### src/rtl/contador_palabras_if.sv
// Bus for contador_palabras: per-FIFO pop/empty strobes plus the IDLE-gated
// request/index handshake and its one-cycle response.
interface contador_palabras_if #(
    parameter int CNT_WIDTH = 5,
    parameter int IDX_WIDTH = 2
);
    logic                 pop4;
    logic                 pop5;
    logic                 pop6;
    logic                 pop7;
    logic                 empty4;
    logic                 empty5;
    logic                 empty6;
    logic                 empty7;
    logic                 IDLE;
    logic                 req;
    logic [IDX_WIDTH-1:0] idx;
    logic                 valid_contador;
    logic [CNT_WIDTH-1:0] contador_out;

    modport master (
        output pop4, pop5, pop6, pop7,
        output empty4, empty5, empty6, empty7,
        output IDLE, req, idx,
        input  valid_contador, contador_out
    );

    modport slave (
        input  pop4, pop5, pop6, pop7,
        input  empty4, empty5, empty6, empty7,
        input  IDLE, req, idx,
        output valid_contador, contador_out
    );
endinterface

### src/rtl/contador_palabras.sv
// Per-FIFO popped-word counters for output FIFOs 4..7 with an IDLE-gated read handshake.
// Define COUNTER_SAT_EN to make counters saturate instead of wrapping.
module contador_palabras #(
    parameter int CNT_WIDTH = 5,
    parameter int IDX_WIDTH = 2
) (
    input  logic                 clk,
    input  logic                 reset,
    contador_palabras_if.slave   bus
);
    localparam int NFIFO = 4;

    typedef enum logic [1:0] {
        COUNT = 2'd0,
        READY = 2'd1,
        RESP  = 2'd2
    } state_t;

    state_t                          state_q;
    state_t                          state_d;
    logic                            req_q;
    logic                            req_rise;
    logic                            capture;
    logic [CNT_WIDTH-1:0]            contador_q;
    logic [CNT_WIDTH-1:0]            contador_d;
    logic [NFIFO-1:0]                pop_vec;
    logic [NFIFO-1:0]                empty_vec;
    logic [NFIFO-1:0][CNT_WIDTH-1:0] cnt_vec;

    assign pop_vec   = {bus.pop7, bus.pop6, bus.pop5, bus.pop4};
    assign empty_vec = {bus.empty7, bus.empty6, bus.empty5, bus.empty4};

    // One counter per FIFO; a pop against an empty FIFO moves no word.
    generate
        for (genvar gi = 0; gi < NFIFO; gi++) begin : g_cnt
            logic [CNT_WIDTH-1:0] cnt_q;
            logic [CNT_WIDTH-1:0] cnt_d;

            always_comb begin
                cnt_d = cnt_q;
                if (pop_vec[gi] && !empty_vec[gi]) begin
`ifdef COUNTER_SAT_EN
                    if (cnt_q != {CNT_WIDTH{1'b1}}) begin
                        cnt_d = cnt_q + 1'b1;
                    end
`else
                    cnt_d = cnt_q + 1'b1;
`endif
                end
            end

            always_ff @(posedge clk or negedge reset) begin
                if (!reset) begin
                    cnt_q <= '0;
                end else begin
                    cnt_q <= cnt_d;
                end
            end

            assign cnt_vec[gi] = cnt_q;
        end
    endgenerate

    assign req_rise = bus.req & ~req_q;
    assign capture  = (state_q == READY) && bus.IDLE && req_rise;

    // The captured value is the pre-increment count of this cycle.
    assign contador_d = capture ? cnt_vec[bus.idx] : contador_q;

    always_ff @(posedge clk or negedge reset) begin
        if (!reset) begin
            state_q    <= COUNT;
            req_q      <= 1'b0;
            contador_q <= '0;
        end else begin
            state_q    <= state_d;
            req_q      <= bus.req;
            contador_q <= contador_d;
        end
    end

    always_comb begin
        state_d = state_q;
        case (state_q)
            COUNT: begin
                if (bus.IDLE) begin
                    state_d = READY;
                end
            end
            READY: begin
                if (!bus.IDLE) begin
                    state_d = COUNT;
                end else if (req_rise) begin
                    state_d = RESP;
                end
            end
            RESP: begin
                state_d = bus.IDLE ? READY : COUNT;
            end
            default: begin
                state_d = COUNT;
            end
        endcase
    end

    // Pulse derives from the state register so an async reset drops it at once.
    always_comb begin
        bus.valid_contador = (state_q == RESP);
        bus.contador_out   = contador_q;
    end
endmodule

### src/flat_wrapper.sv
// flat-port wrapper written by rule: the top's interface ports become plain ports
module contador_palabras_flat 
#(
    parameter int CNT_WIDTH = 5,
    parameter int IDX_WIDTH = 2
)
  (clk, reset, bus_pop4, bus_pop5, bus_pop6, bus_pop7, bus_empty4, bus_empty5, bus_empty6, bus_empty7, bus_IDLE, bus_req, bus_idx, bus_valid_contador, bus_contador_out);
  contador_palabras_if #(.CNT_WIDTH(CNT_WIDTH), .IDX_WIDTH(IDX_WIDTH)) bus_i ();
  input  logic clk;
  input  logic reset;
  input wire logic [$bits(bus_i.pop4)-1:0] bus_pop4;
  input wire logic [$bits(bus_i.pop5)-1:0] bus_pop5;
  input wire logic [$bits(bus_i.pop6)-1:0] bus_pop6;
  input wire logic [$bits(bus_i.pop7)-1:0] bus_pop7;
  input wire logic [$bits(bus_i.empty4)-1:0] bus_empty4;
  input wire logic [$bits(bus_i.empty5)-1:0] bus_empty5;
  input wire logic [$bits(bus_i.empty6)-1:0] bus_empty6;
  input wire logic [$bits(bus_i.empty7)-1:0] bus_empty7;
  input wire logic [$bits(bus_i.IDLE)-1:0] bus_IDLE;
  input wire logic [$bits(bus_i.req)-1:0] bus_req;
  input wire logic [$bits(bus_i.idx)-1:0] bus_idx;
  output wire logic [$bits(bus_i.valid_contador)-1:0] bus_valid_contador;
  output wire logic [$bits(bus_i.contador_out)-1:0] bus_contador_out;
  assign bus_i.pop4 = bus_pop4;
  assign bus_i.pop5 = bus_pop5;
  assign bus_i.pop6 = bus_pop6;
  assign bus_i.pop7 = bus_pop7;
  assign bus_i.empty4 = bus_empty4;
  assign bus_i.empty5 = bus_empty5;
  assign bus_i.empty6 = bus_empty6;
  assign bus_i.empty7 = bus_empty7;
  assign bus_i.IDLE = bus_IDLE;
  assign bus_i.req = bus_req;
  assign bus_i.idx = bus_idx;
  assign bus_valid_contador = bus_i.valid_contador;
  assign bus_contador_out = bus_i.contador_out;
  contador_palabras #(.CNT_WIDTH(CNT_WIDTH), .IDX_WIDTH(IDX_WIDTH)) u_core (.clk(clk), .reset(reset), .bus(bus_i));
endmodule
### config.mk
export PLATFORM = ihp-sg13g2
export DESIGN_NAME = contador_palabras_flat
export DESIGN_NICKNAME = d
export VERILOG_FILES = /design/src/rtl/contador_palabras_if.sv /design/src/rtl/contador_palabras.sv /design/src/flat_wrapper.sv
export SDC_FILE = /design/constraint.sdc
export NUM_CORES = 1
export LEC_CHECK = 0
export BUFFER_PORTS_ARGS = -buffer_cell sg13g2_buf_2
export CAP_MARGIN = 20
export CELL_PAD_IN_SITES_DETAIL_PLACEMENT = 0
export CELL_PAD_IN_SITES_GLOBAL_PLACEMENT = 1
export CORE_MARGIN = 22
export CORE_UTILIZATION = 25
export DETAILED_ROUTE_END_ITERATION = 10
export PLACE_DENSITY_LB_ADDON = 0.1
export REMOVE_ABC_BUFFERS = 1
export SLEW_MARGIN = 20
export SYNTH_ARGS = -nofsm -noshare
export SYNTH_HDL_FRONTEND = slang
export SYNTH_SLANG_ARGS = --single-unit
### constraint.sdc
create_clock -name clk -period 2.3 [get_ports clk]
set_clock_uncertainty 0.2 [all_clocks]
set_input_delay 0.23 -clock clk [delete_from_list [all_inputs] [get_ports clk]]
set_output_delay 0.23 -clock clk [all_outputs]
set_load 0.05 [all_outputs]
-- After elaboration in Yosys (flattened, before gate mapping)
Cells that the tools add are included.
W data, S select, Z words.
- register bits after elaboration: 28
- word-level logic and storage cells: 37
- add/sub/neg operators: 4
- $lt $le $gt $ge: 1
- eq/ne operators: 4
- multiplexer cells: 7
- bitwise operators: 2
- reduce and logical (&&, ||, !) cells: 12
- operators with widths (operator ; count):
    $add A5 B1 Y5 const B ; 4
    $bmux W5 S2 ; 1
    $logic_and A1 B1 Y1 ; 6
    $mux W2 ; 3
    $pmux W2 S3 ; 1
    $mux W5 ; 1
    $logic_not A1 Y1 ; 4
    $lt A2 B3 Y1 const B ; 1
    $ne A3 B2 Y1 const B ; 1
    $eq A2 B1 Y1 const B ; 1
    $eq A2 B2 Y1 const B ; 1
    $logic_not A2 Y1 ; 1
    $ne A2 B2 Y1 const B ; 1
    $reduce_and A2 Y1 ; 1
    $and A1 B1 Y1 ; 1
    $mux W1 ; 1
    $not A1 Y1 ; 1

-- Longest topological paths before layout
Gate-level depths: netlist of run 1.
- depth after elaboration: 5
- mapped depth: 4
- depth with buffers taken out: 3

-- Worst setup path after synthesis of run 1
No wires, ideal clock.
- path kind: input to register
- start point: input port bus_req
- end point: register u_core.contador_q[0] (netlist: u_core.bus.contador_out[0])
- setup time: 0.123 ns
- arrival: 0.723 ns
- data required time: 1.977 ns
- path slack: 1.254 ns
- stages on the path: 4
- path through: nor2b_2 and4_1 buf_8 mux2_1
- longest elaborated chain between the ends: 2
- RTL lines (what ; RTL line ; RTL):
    start: declaration ; flat_wrapper.sv:20 ; input wire logic [$bits(bus_i.req)-1:0] bus_req;
    $and A1 B1 Y1 ; contador_palabras.sv:64 ; assign req_rise = bus.req & ~req_q;
    $logic_and A1 B1 Y1 ; contador_palabras.sv:65 ; assign capture = (state_q == READY) && bus.IDLE && req_rise;
    end signal: assignment ; contador_palabras.sv:78 ; contador_q <= contador_d;
    end: declaration ; contador_palabras.sv:24 ; logic [CNT_WIDTH-1:0] contador_q;
Every way passes these cells.
A chain may end at the register's enable or synchronous reset.

-- Final worst setup path of run 1
- start point: input port bus_req
- end point: register u_core.contador_q[4] (netlist: u_core.bus.contador_out[4])
The elaborated chain is that of the path after synthesis.

==> results.cfg, run 1 <==
[routing]
vias = 735
wire_per_inst_um = 30.3
first_pass_iters = 4
vias_per_cell = 6.23
drtAntennaViolNets = 0
finalWirelength_mm = 3.57
drtIter0Drc = 36
drcViolationCount = 0

[timing]
setup_ws_ns = 0.977
fin_crit_sh_pct = 57.5
post-route-min-period_ns = 1.32
tightest_slew_ns = 0.240
setup_violations = 0
drv_fanout = 0
setup_tns_ns = 0
slew_headroom_pct = 90.4
maxSlewViolCount = 0
hold_viol = 0
rsz0062_at_grt = false
clock.fmax_mhz = 756

[die]
core_um2 = 8580
die_x_um = 139
placementRows = 24
die-area_um2 = 19300
pin_count = 20
nWellTaps = 0
start_util_pct = 26.3
fp.dieH_um = 139

[finish]
antenna-diode-count = 0
fin_nets = 134
layout-drive-gt1-share_pct = 21.2
utilization_pct = 29.5
final_cells = 118
area_growth_syn_to_layout_pct = 12.1

[critical_path]
crit_type = primary input to register
endpoint_kind = register
worstPathRequired_ns = 2.18
cpMaxStageDelayCell = dlygate4sd3_1
start_kind = primary input
cp_max_fo = 6
reg2reg_depth = 3
rr_startpoint = u_core.req_q
reg2reg_to = u_core.bus.contador_out[4]
cp_top_family = buffers and inverters
crit_arrival_ns = 1.20
cp-endpoint = u_core.bus.contador_out[4]
path_cells = dlygate4sd3_1 -> buf_2 -> nor2b_2 -> and4_1 -> mux2_1
worst-path-stages = 5
path_buf_inv = 2
rrSetupSlack_ns = 1.30
setup.worst_path.start = bus_req
cp_slowest_stage_delay_ns = 0.34

[yosys]
synth_comb_area_leader = XOR/XNOR gates
synth_mux_area_share_pct = 12.4
synth-seq-cells = 28
synth_compound_area_share_pct = 0.402
yosys.area_share.simple_pct = 11.9
avgSynthCellArea_um2 = 25.1
synth_cells = 90
yosysSeqAreaShare_pct = 60.7
ys_types = 17
ys_warn_count = 1
synth.cell_area_um2 = 2260
synth-xor-area-share_pct = 12.9

[grt]
grt_max_degree = 9
grt_pass1_vias = 806
antenna_found_initial = 0
grt_usage_pct = 2.77
grt_pass1_wl_mm = 5.60
grt_overflow = 0

[clocking]
clkSinkCount = 28
cts_tree = built
cts_root_buf = buf_4
numCtsBuffers = 5
h-tree-depth = 2
clk_pin_slew_worst_paths_ns = 0.05
postCtsSetupBuffers = 0
insertion_delay_ns = 0.20
clockBufferDepth = 2

[placed_design]
place_ws_ns = 1.11
io_buffer_count = 19
place_congestion = 0.496
place_hpwl_mm = 2.79
dp_cells = 111

[pwr]
p_leak_nw = 391
p_per_area_nw_per_um2 = 621
ir_drop_uv = 4040

[outcome]
status = finished, final reports clean

[job]
max_cap_viol_count = 0

[hold_path]
hp-class = primary input to register
==> layout by cell type, fill, tap and decap left out <==
cell           count
nand3_1            4
buf_2             19
inv_1              1
xnor2_1           16
mux4_1             5
xor2_1             4
and4_1             1
nor2b_1            4
dfrbpq_1          28
dlygate4sd3_1      2
mux2_1             5
buf_1              4
nor2b_2            1
o21ai_1            1
buf_4              5
nand2_1            4
nand4_1            8
nor2_1             1
and2_1             5
==> routing by layer <==
metal,up-vias,wire (µm),GRT usage (%),part of all wire [%]
Metal2,330,1810,6.44,51
Metal4,0,3,0,0.084
Metal5,-,0,0,0
Metal1,403,-,-,-
Metal3,2,1750,4.83,49
==> registers in the layout (all words and copies together) (netlist names) <==
| register | cells |
|---|---|
| u_core.state_q | 2 |
| u_core.g_cnt.cnt_q | 20 |
| u_core.bus.contador_out | 5 |
| u_core.req_q | 1 |
==> stage by stage <==
stage	cell area (µm²)	hold slack, ns	power, mW
5_1_grt	2530	0.0580	1.65
4_1_cts	2530	0.0462	1.60
3_5_place_dp	2430	0.0749	1.41
3_3_place_gp	2430	0.0761	1.41
6_report	2530	0.0496	1.57
2_1_floorplan	2230	0.0600	1.29
==> how the worst min path moves through the flow <==
stage	slack, ns	depth (start not counted)	end	startpoint
global placement	0.08	1	u_core.g_cnt[1].cnt_q[4]	u_core.g_cnt[1].cnt_q[4]
global route	0.06	3	u_core.g_cnt[0].cnt_q[0]	bus_empty4
CTS	0.05	3	u_core.g_cnt[2].cnt_q[0]	bus_empty6
floorplan	0.06	1	u_core.g_cnt[1].cnt_q[4]	u_core.g_cnt[1].cnt_q[4]
finish	0.05	3	u_core.g_cnt[1].cnt_q[0]	bus_empty5
detailed placement	0.07	1	u_core.g_cnt[2].cnt_q[4]	u_core.g_cnt[2].cnt_q[4]
==> cell families after synthesis <==
logic type / count (synthesis)
AOI/OAI and AO/OA: 1
muxes: 10
and+or+nand+nor: 28
DFF: 28
buffers and inverters: 3
xor gates and xnor gates: 20
==> area by class of cell <==
cell class	instances	area, µm²
multi-input combinational	59	849
clock buffer	5	72.6
timing repair buffer	25	234
inverter	1	5.44
sequential	28	1370
fill	563	6050
==> worst reg2reg max path: stages, from the launching register on <==
cell      delay [ns]
dfrbpq_1        0.18
nor2b_2         0.05
and4_1          0.26
mux2_1          0.19
==> synth_stat cells <==
cell type	instances	share of area (%)
dfrbpq_1	28	61
nand3_1	4	1.6
mux2_1	5	4.0
nor2_1	1	0.32
nor2b_2	1	0.56
and2_1	5	2.0
inv_1	1	0.24
xnor2_1	16	10
buf_2	1	0.40
buf_8	1	1.0
mux4_1	5	8.4
xor2_1	4	2.6
o21ai_1	1	0.40
and4_1	1	0.64
nand2_1	4	1.3
nand4_1	8	3.9
nor2b_1	4	1.6
==> power breakdown <==
group          internal (mW)  switching, mW
logic                  0.166          0.128
clock network         0.0804         0.0970
registers              0.951          0.149
==> timing repair <==
action	in CTS	in global routing
gates resized for setup	0	0
hold buffers	2	0
endpoints found under the hold margin	2	0
(Power assumes the default switching activity.)
==> run 2: changes to the inputs <==
--- a/config.mk
+++ b/config.mk
@@ -5,6 +5,7 @@
 export SDC_FILE = /design/constraint.sdc
 export NUM_CORES = 1
 export LEC_CHECK = 0
+export ABC_AREA = 1
 export BUFFER_PORTS_ARGS = -buffer_cell sg13g2_buf_2
 export CAP_MARGIN = 20
 export CELL_PAD_IN_SITES_DETAIL_PLACEMENT = 0
==> constraint.sdc (replaced) <==
create_clock -name clk -period 1.1 [get_ports clk]
set_clock_uncertainty 0.2 [all_clocks]
set_input_delay 0.11 -clock clk [delete_from_list [all_inputs] [get_ports clk]]
set_output_delay 0.11 -clock clk [all_outputs]
set_load 0.05 [all_outputs]
==> run 2 against run 1 <==
Compared with the run above:
- flip-flop and latch count unchanged
- via count increased by 42%
- largest cell class unchanged
- clock power increased by 110%
- largest power group unchanged
- count of clock-buffer cells in the layout unchanged
- die area increased by 8.1%
- synthesized cell count increased by 80%
- sequential share of layout area decreased by 9.0 points
- core utilization increased by 1.3 points
- register-to-register slack got worse by 1.1 ns
- power increased by 110%
- combinational power increased to 2.5 times the previous value
==> results.cfg, run 2 <==
[finish]
fin_nets = 224
multiInputGateArea_um2 = 1020
regMostFlops = u_core.g_cnt.cnt_q
design_area_um2 = 3040
mostFrequentLayoutCells = 41 x nand2_1, 28 x dfrbpq_1, 20 x buf_2
layout_commonest_cell = nand2_1
largest_reg_flops = 20
register_area_um2 = 1370
antenna-diode-count = 0
num-fill-cells = 664
layout-drive-gt1-share_pct = 18.8
area_growth_syn_to_layout_pct = 20.2

[grt]
grt_max_degree = 9
grt_pass1_wl_mm = 6.88
antenna_found_initial = 0
grt_usage_pct = 2.94
grt_overflow = 0
grt_pass1_vias = 1129

[yosys]
yosys.area_share.simple_pct = 30.9
synth_top_flop_cell = dfrbpq_1
synth-seq-cells = 28
synth.most_common_cell = nand2_1
synth_comb_area_leader = simple AND/OR/NAND/NOR gates
avgSynthCellArea_um2 = 15.6
synth_mux_area_share_pct = 0
ys_types = 19
ys_warn_count = 1
synth_compound_area_share_pct = 2.15
synth.cell_area_um2 = 2530
yosys.area.top_type = dfrbpq_1
synth-xor-area-share_pct = 6.89
synth_top_area_share_pct = 54.2
yosysSeqAreaShare_pct = 54.2
synth_cells = 162
synth_area_leaders = dfrbpq_1 54%, nand2_1 12%, xnor2_1 6.9%
synth_commonest_cells = 41 x nand2_1, 28 x dfrbpq_1, 20 x inv_1

[critical_path]
reg2reg_to = u_core.bus.contador_out[3]
reg2reg_depth = 5
crit_arrival_ns = 0.95
rr_startpoint = u_core.state_q[0]
cp_max_fo = 3
crit_type = primary input to register
rrSetupSlack_ns = 0.16
endpoint_kind = register
start_kind = primary input
setup.worst_path.start = bus_empty7
worstPathRequired_ns = 0.97

[routing]
wire_per_inst_um = 20.5
drtAntennaViolNets = 0
first_pass_iters = 3
finalWirelength_mm = 4.26
drtIter0Drc = 30
vias_per_cell = 5.01
drcViolationCount = 0
vias = 1042

[die]
pin_count = 20
placementRows = 26
die_x_um = 145
start_util_pct = 25.7
nWellTaps = 0
core_um2 = 9860
die-area_um2 = 20900
fp.dieH_um = 145

[outcome]
status = finished, final reports clean

[clocking]
clockBufferDepth = 2
clkSinkCount = 28
numCtsBuffers = 5
h-tree-depth = 2
cts_root_buf = buf_4
insertion_delay_ns = 0.19
cts_tree = built
clk_pin_slew_worst_paths_ns = 0.05

[hold_path]
hp-class = primary input to register
min_path_cells = 6
whs_endpoint = u_core.bus.contador_out[1]
min_from = bus_idx[1]

[placed_design]
io_buffer_count = 19
placed_area_um2 = 2740
place_ws_ns = 0.158
place_congestion = 0.494
place_hpwl_mm = 3.35

[timing]
slew_headroom_pct = 93.1
setup_violations = 0
setup_ws_ns = 0.0267
drv_fanout = 0
maxSlewViolCount = 0
tightest_slew_ns = 0.173
clock.fmax_mhz = 932
rsz0062_at_grt = true
post-route-min-period_ns = 1.07
fin_crit_sh_pct = 97.6
hold_viol = 0

[pwr]
finalPower_mw = 3.25
p_leak_nw = 440
p_per_area_nw_per_um2 = 1070
ir_drop_uv = 9340

[job]
max_cap_viol_count = 0
-- run 2: worst max-delay path, stage by stage --
cell,delay [ns]
dlygate4sd3_1,0.36
buf_2,0.07
nand2b_2,0.10
inv_1,0.05
nand3_1,0.12
xnor2_1,0.13
-- run 2: cell families after synthesis --
group           after synthesis
flops                        28
buf+inv                      24
xor+xnor                     12
simple gates                 92
compound gates                6
-- run 2: routing by layer --
layer	routed length (µm)	global-route usage [%]	vias up
Metal5	0	0	-
Metal4	84	0.0876	0
Metal3	1880	4.87	8
Metal2	2300	7.07	423
Metal1	-	-	611
-- run 2: power breakdown --
part	internal (mW)	switching, mW	total, mW
Sequential	1.93	0.188	2.12
Combinational	0.330	0.411	0.741
Clock	0.168	0.212	0.381
Total	2.43	0.811	3.25
-- run 2: stage by stage --
step / setup TNS [ns] / hold slack, ns / util (%) / cells
floorplan: 0 / -0.0578 / - / 161
global placement: 0 / 0.0132 / 27.8 / 186
detailed placement: 0 / 0.0147 / 27.8 / 186
CTS: 0 / 0.0567 / 30.3 / 202
global route: -0.0140 / 0.0704 / 30.8 / 208
finish: 0 / 0.0603 / 30.8 / 208
-- run 2: cell type report --
class / instances / share of cell area, %
inverter: 23 / 4.59
sequential: 28 / 45.1
timing repair buffer: 42 / 14.5
multi-input combinational: 110 / 33.4
clock buffer: 5 / 2.39
-- run 2: how the worst max path moves through the flow --
| stage | cells past startpoint | end | slack, ns |
|---|---|---|---|
| floorplan | 5 | u_core.g_cnt[1].cnt_q[4] | 0.24 |
| global placement | 7 | u_core.bus.contador_out[4] | 0.17 |
| finish | 6 | u_core.g_cnt[3].cnt_q[2] | 0.03 |
| detailed placement | 5 | u_core.bus.contador_out[3] | 0.16 |
| CTS | 6 | u_core.g_cnt[3].cnt_q[2] | 0.01 |
| global route | 6 | u_core.g_cnt[3].cnt_q[2] | -0.01 |
-- run 2: what timing repair did --
action                     4_1_cts  5_1_grt
setup endpoints to repair        0        4
hold buffers                    11        0
gates resized for setup          0        2
setup buffers                    0        7
hold endpoints to repair        21        0
==> run 3: changes to the inputs <==
--- a/config.mk
+++ b/config.mk
@@ -10,9 +10,11 @@
 export CAP_MARGIN = 20
 export CELL_PAD_IN_SITES_DETAIL_PLACEMENT = 0
 export CELL_PAD_IN_SITES_GLOBAL_PLACEMENT = 1
+export CORE_ASPECT_RATIO = 0.5
 export CORE_MARGIN = 22
 export CORE_UTILIZATION = 25
 export DETAILED_ROUTE_END_ITERATION = 10
+export GPL_ROUTABILITY_DRIVEN = 1
 export PLACE_DENSITY_LB_ADDON = 0.1
 export REMOVE_ABC_BUFFERS = 1
 export SLEW_MARGIN = 20
==> run 3 against run 2 <==
Compared with the run above:
- the flow now finishes with violations (hold timing)
- via count is 1.4% lower
- final area decreased by 0.36%
- first-iteration DRC count is 73% higher
- sequential power barely moved
- core utilization grew 0.50 points
- sequential share of layout area grew 0.16 points
- combinational power is 0.5% lower
- power increased by 5.8%
- flip-flop and latch count did not move
- critical path type unchanged
==> results.cfg, run 3 (synthesized netlist as in run 2, its figures left out) <==
[outcome]
status = finished, violations left
violations = hold timing

[timing]
post-route-min-period_ns = 1.06
setup_tns_ns = 0
drv_fanout = 0
maxSlewViolCount = 0
setup_violations = 0
fin_crit_sh_pct = 96.2
tightest_slew_ns = 0.173
hold_viol = 1
holdWs_ns = -0.00129
slew_headroom_pct = 93.1
rsz0062_at_grt = false
clock.fmax_mhz = 945

[routing]
finalWirelength_mm = 4.26
wire_per_inst_um = 21.0
drcViolationCount = 0
drtAntennaViolNets = 0
drt-metal2-wl_mm = 2.11
wl_metal4_um = 32
drtIter0Drc = 52
dr_wl_metal3_mm = 2.12
vias_per_cell = 5.06
first_pass_iters = 2
vias = 1027

[clocking]
numCtsBuffers = 5
h-tree-depth = 2
cts_tree = built
clockBufferDepth = 2
clkSinkCount = 28
insertion_delay_ns = 0.14
clk_pin_slew_worst_paths_ns = 0.03
cts_root_buf = buf_8

[finish]
layout-drive-gt1-share_pct = 19.7
fin_nets = 219
num-fill-cells = 643
design_area_um2 = 3030
antenna-diode-count = 0
utilization_pct = 31.3
largest_reg_flops = 20
regMostFlops = u_core.g_cnt.cnt_q
layout_commonest_cell = nand2_1
mostFrequentLayoutCells = 41 x nand2_1, 28 x dfrbpq_1, 21 x buf_2
area_growth_syn_to_layout_pct = 19.8

[pwr]
ir_drop_uv = 35900
p_leak_nw = 430
internal_power_mw = 2.60
p_per_area_nw_per_um2 = 1130
netSwitchingFraction_pct = 24.2
p_sw_uw = 832
p_comb_share_pct = 21.4
p_seq_share_pct = 61.9
clkPwrFrac_pct = 16.6

[critical_path]
path_cells = dlygate4sd3_1 -> buf_2 -> nand2b_2 -> buf_4 -> nor3_2 -> xnor2_1
start_kind = primary input
crit_arrival_ns = 0.88
crit_type = primary input to register
cp_max_fo = 3
worstPathRequired_ns = 0.92
endpoint_kind = register
setup.worst_path.start = bus_pop6
cp_slowest_stage_delay_ns = 0.34
rr_startpoint = u_core.g_cnt[3].cnt_q[0]
cpMaxStageDelayCell = dlygate4sd3_1

[die]
pin_count = 20
nWellTaps = 0
placementRows = 18
die-area_um2 = 21400
die_x_um = 186
start_util_pct = 26.2
fp.dieH_um = 115
core_um2 = 9670

[grt]
grt_pass1_vias = 1151
grt_max_degree = 9
grt_pass1_wl_mm = 7.03
grt_usage_pct = 3.03
grt_overflow = 0
antenna_found_initial = 0

[placed_design]
placed_area_um2 = 2750
place_congestion = 0.484
place_hpwl_mm = 3.36
io_buffer_count = 19

[hold_path]
hp-class = primary input to register
min_from = bus_IDLE

[job]
max_cap_viol_count = 0
[run 3: worst paths after layout]
kind                                            end  slack (ns)  cells past startpoint
max                        u_core.g_cnt[2].cnt_q[4]        0.04                      6
min                               u_core.state_q[1]      -0.001                      3
max reg2reg                u_core.g_cnt[3].cnt_q[4]        0.16                      3
min reg2reg                u_core.g_cnt[1].cnt_q[0]        0.09                      1
max in group asynchronous  u_core.g_cnt[1].cnt_q[1]        0.47                      2
min in group asynchronous  u_core.g_cnt[3].cnt_q[2]        0.02                      1
[run 3: through the flow]
step / total power, mW / instances / setup WS, ns
floorplan: 2.64 / 161 / 0.241
global placement: 2.89 / 187 / 0.142
detailed placement: 2.88 / 187 / 0.152
CTS: 3.48 / 200 / 0.0298
global route: 3.63 / 203 / 0.00778
finish: 3.43 / 203 / 0.0414
[run 3: metal layers]
layer   up-vias  GRT usage, %  share of wire [%]
Metal5        -             0                  0
Metal4        0             0               0.75
Metal2      422          6.93                 49
Metal3        5          5.38                 50
Metal1      600             -                  -
[run 3: cell type report]
class,count,area (µm²),share of cell area [%]
clock buffer,5,118,3.89
inverter,23,138,4.55
multi-input combinational,110,1020,33.5
sequential,28,1370,45.3
timing repair buffer,37,386,12.8
[run 3: power by group through the flow]
| stage | combinational (mW) | sequential [mW] | clock (mW) |
|---|---|---|---|
| floorplan | 0.451 | 2.19 | 0 |
| global placement | 0.737 | 2.15 | 0 |
| detailed placement | 0.736 | 2.14 | 0 |
| CTS | 0.750 | 2.14 | 0.592 |
| global route | 0.841 | 2.17 | 0.618 |
| finish | 0.737 | 2.13 | 0.571 |
[run 3: critical path, delay by kind of cell]
| kind | cells | cell delay, ns |
|---|---|---|
| xor+xnor | 1 | 0.11 |
| buf+inv | 3 | 0.49 |
| simple gates | 2 | 0.16 |
[run 3: repair_timing]
action | CTS | global route
resized for setup | 0 | 1
setup endpoints to repair | 0 | 5
setup buffers | 0 | 3
endpoints found under the hold margin | 7 | 0
hold buffers | 8 | 0
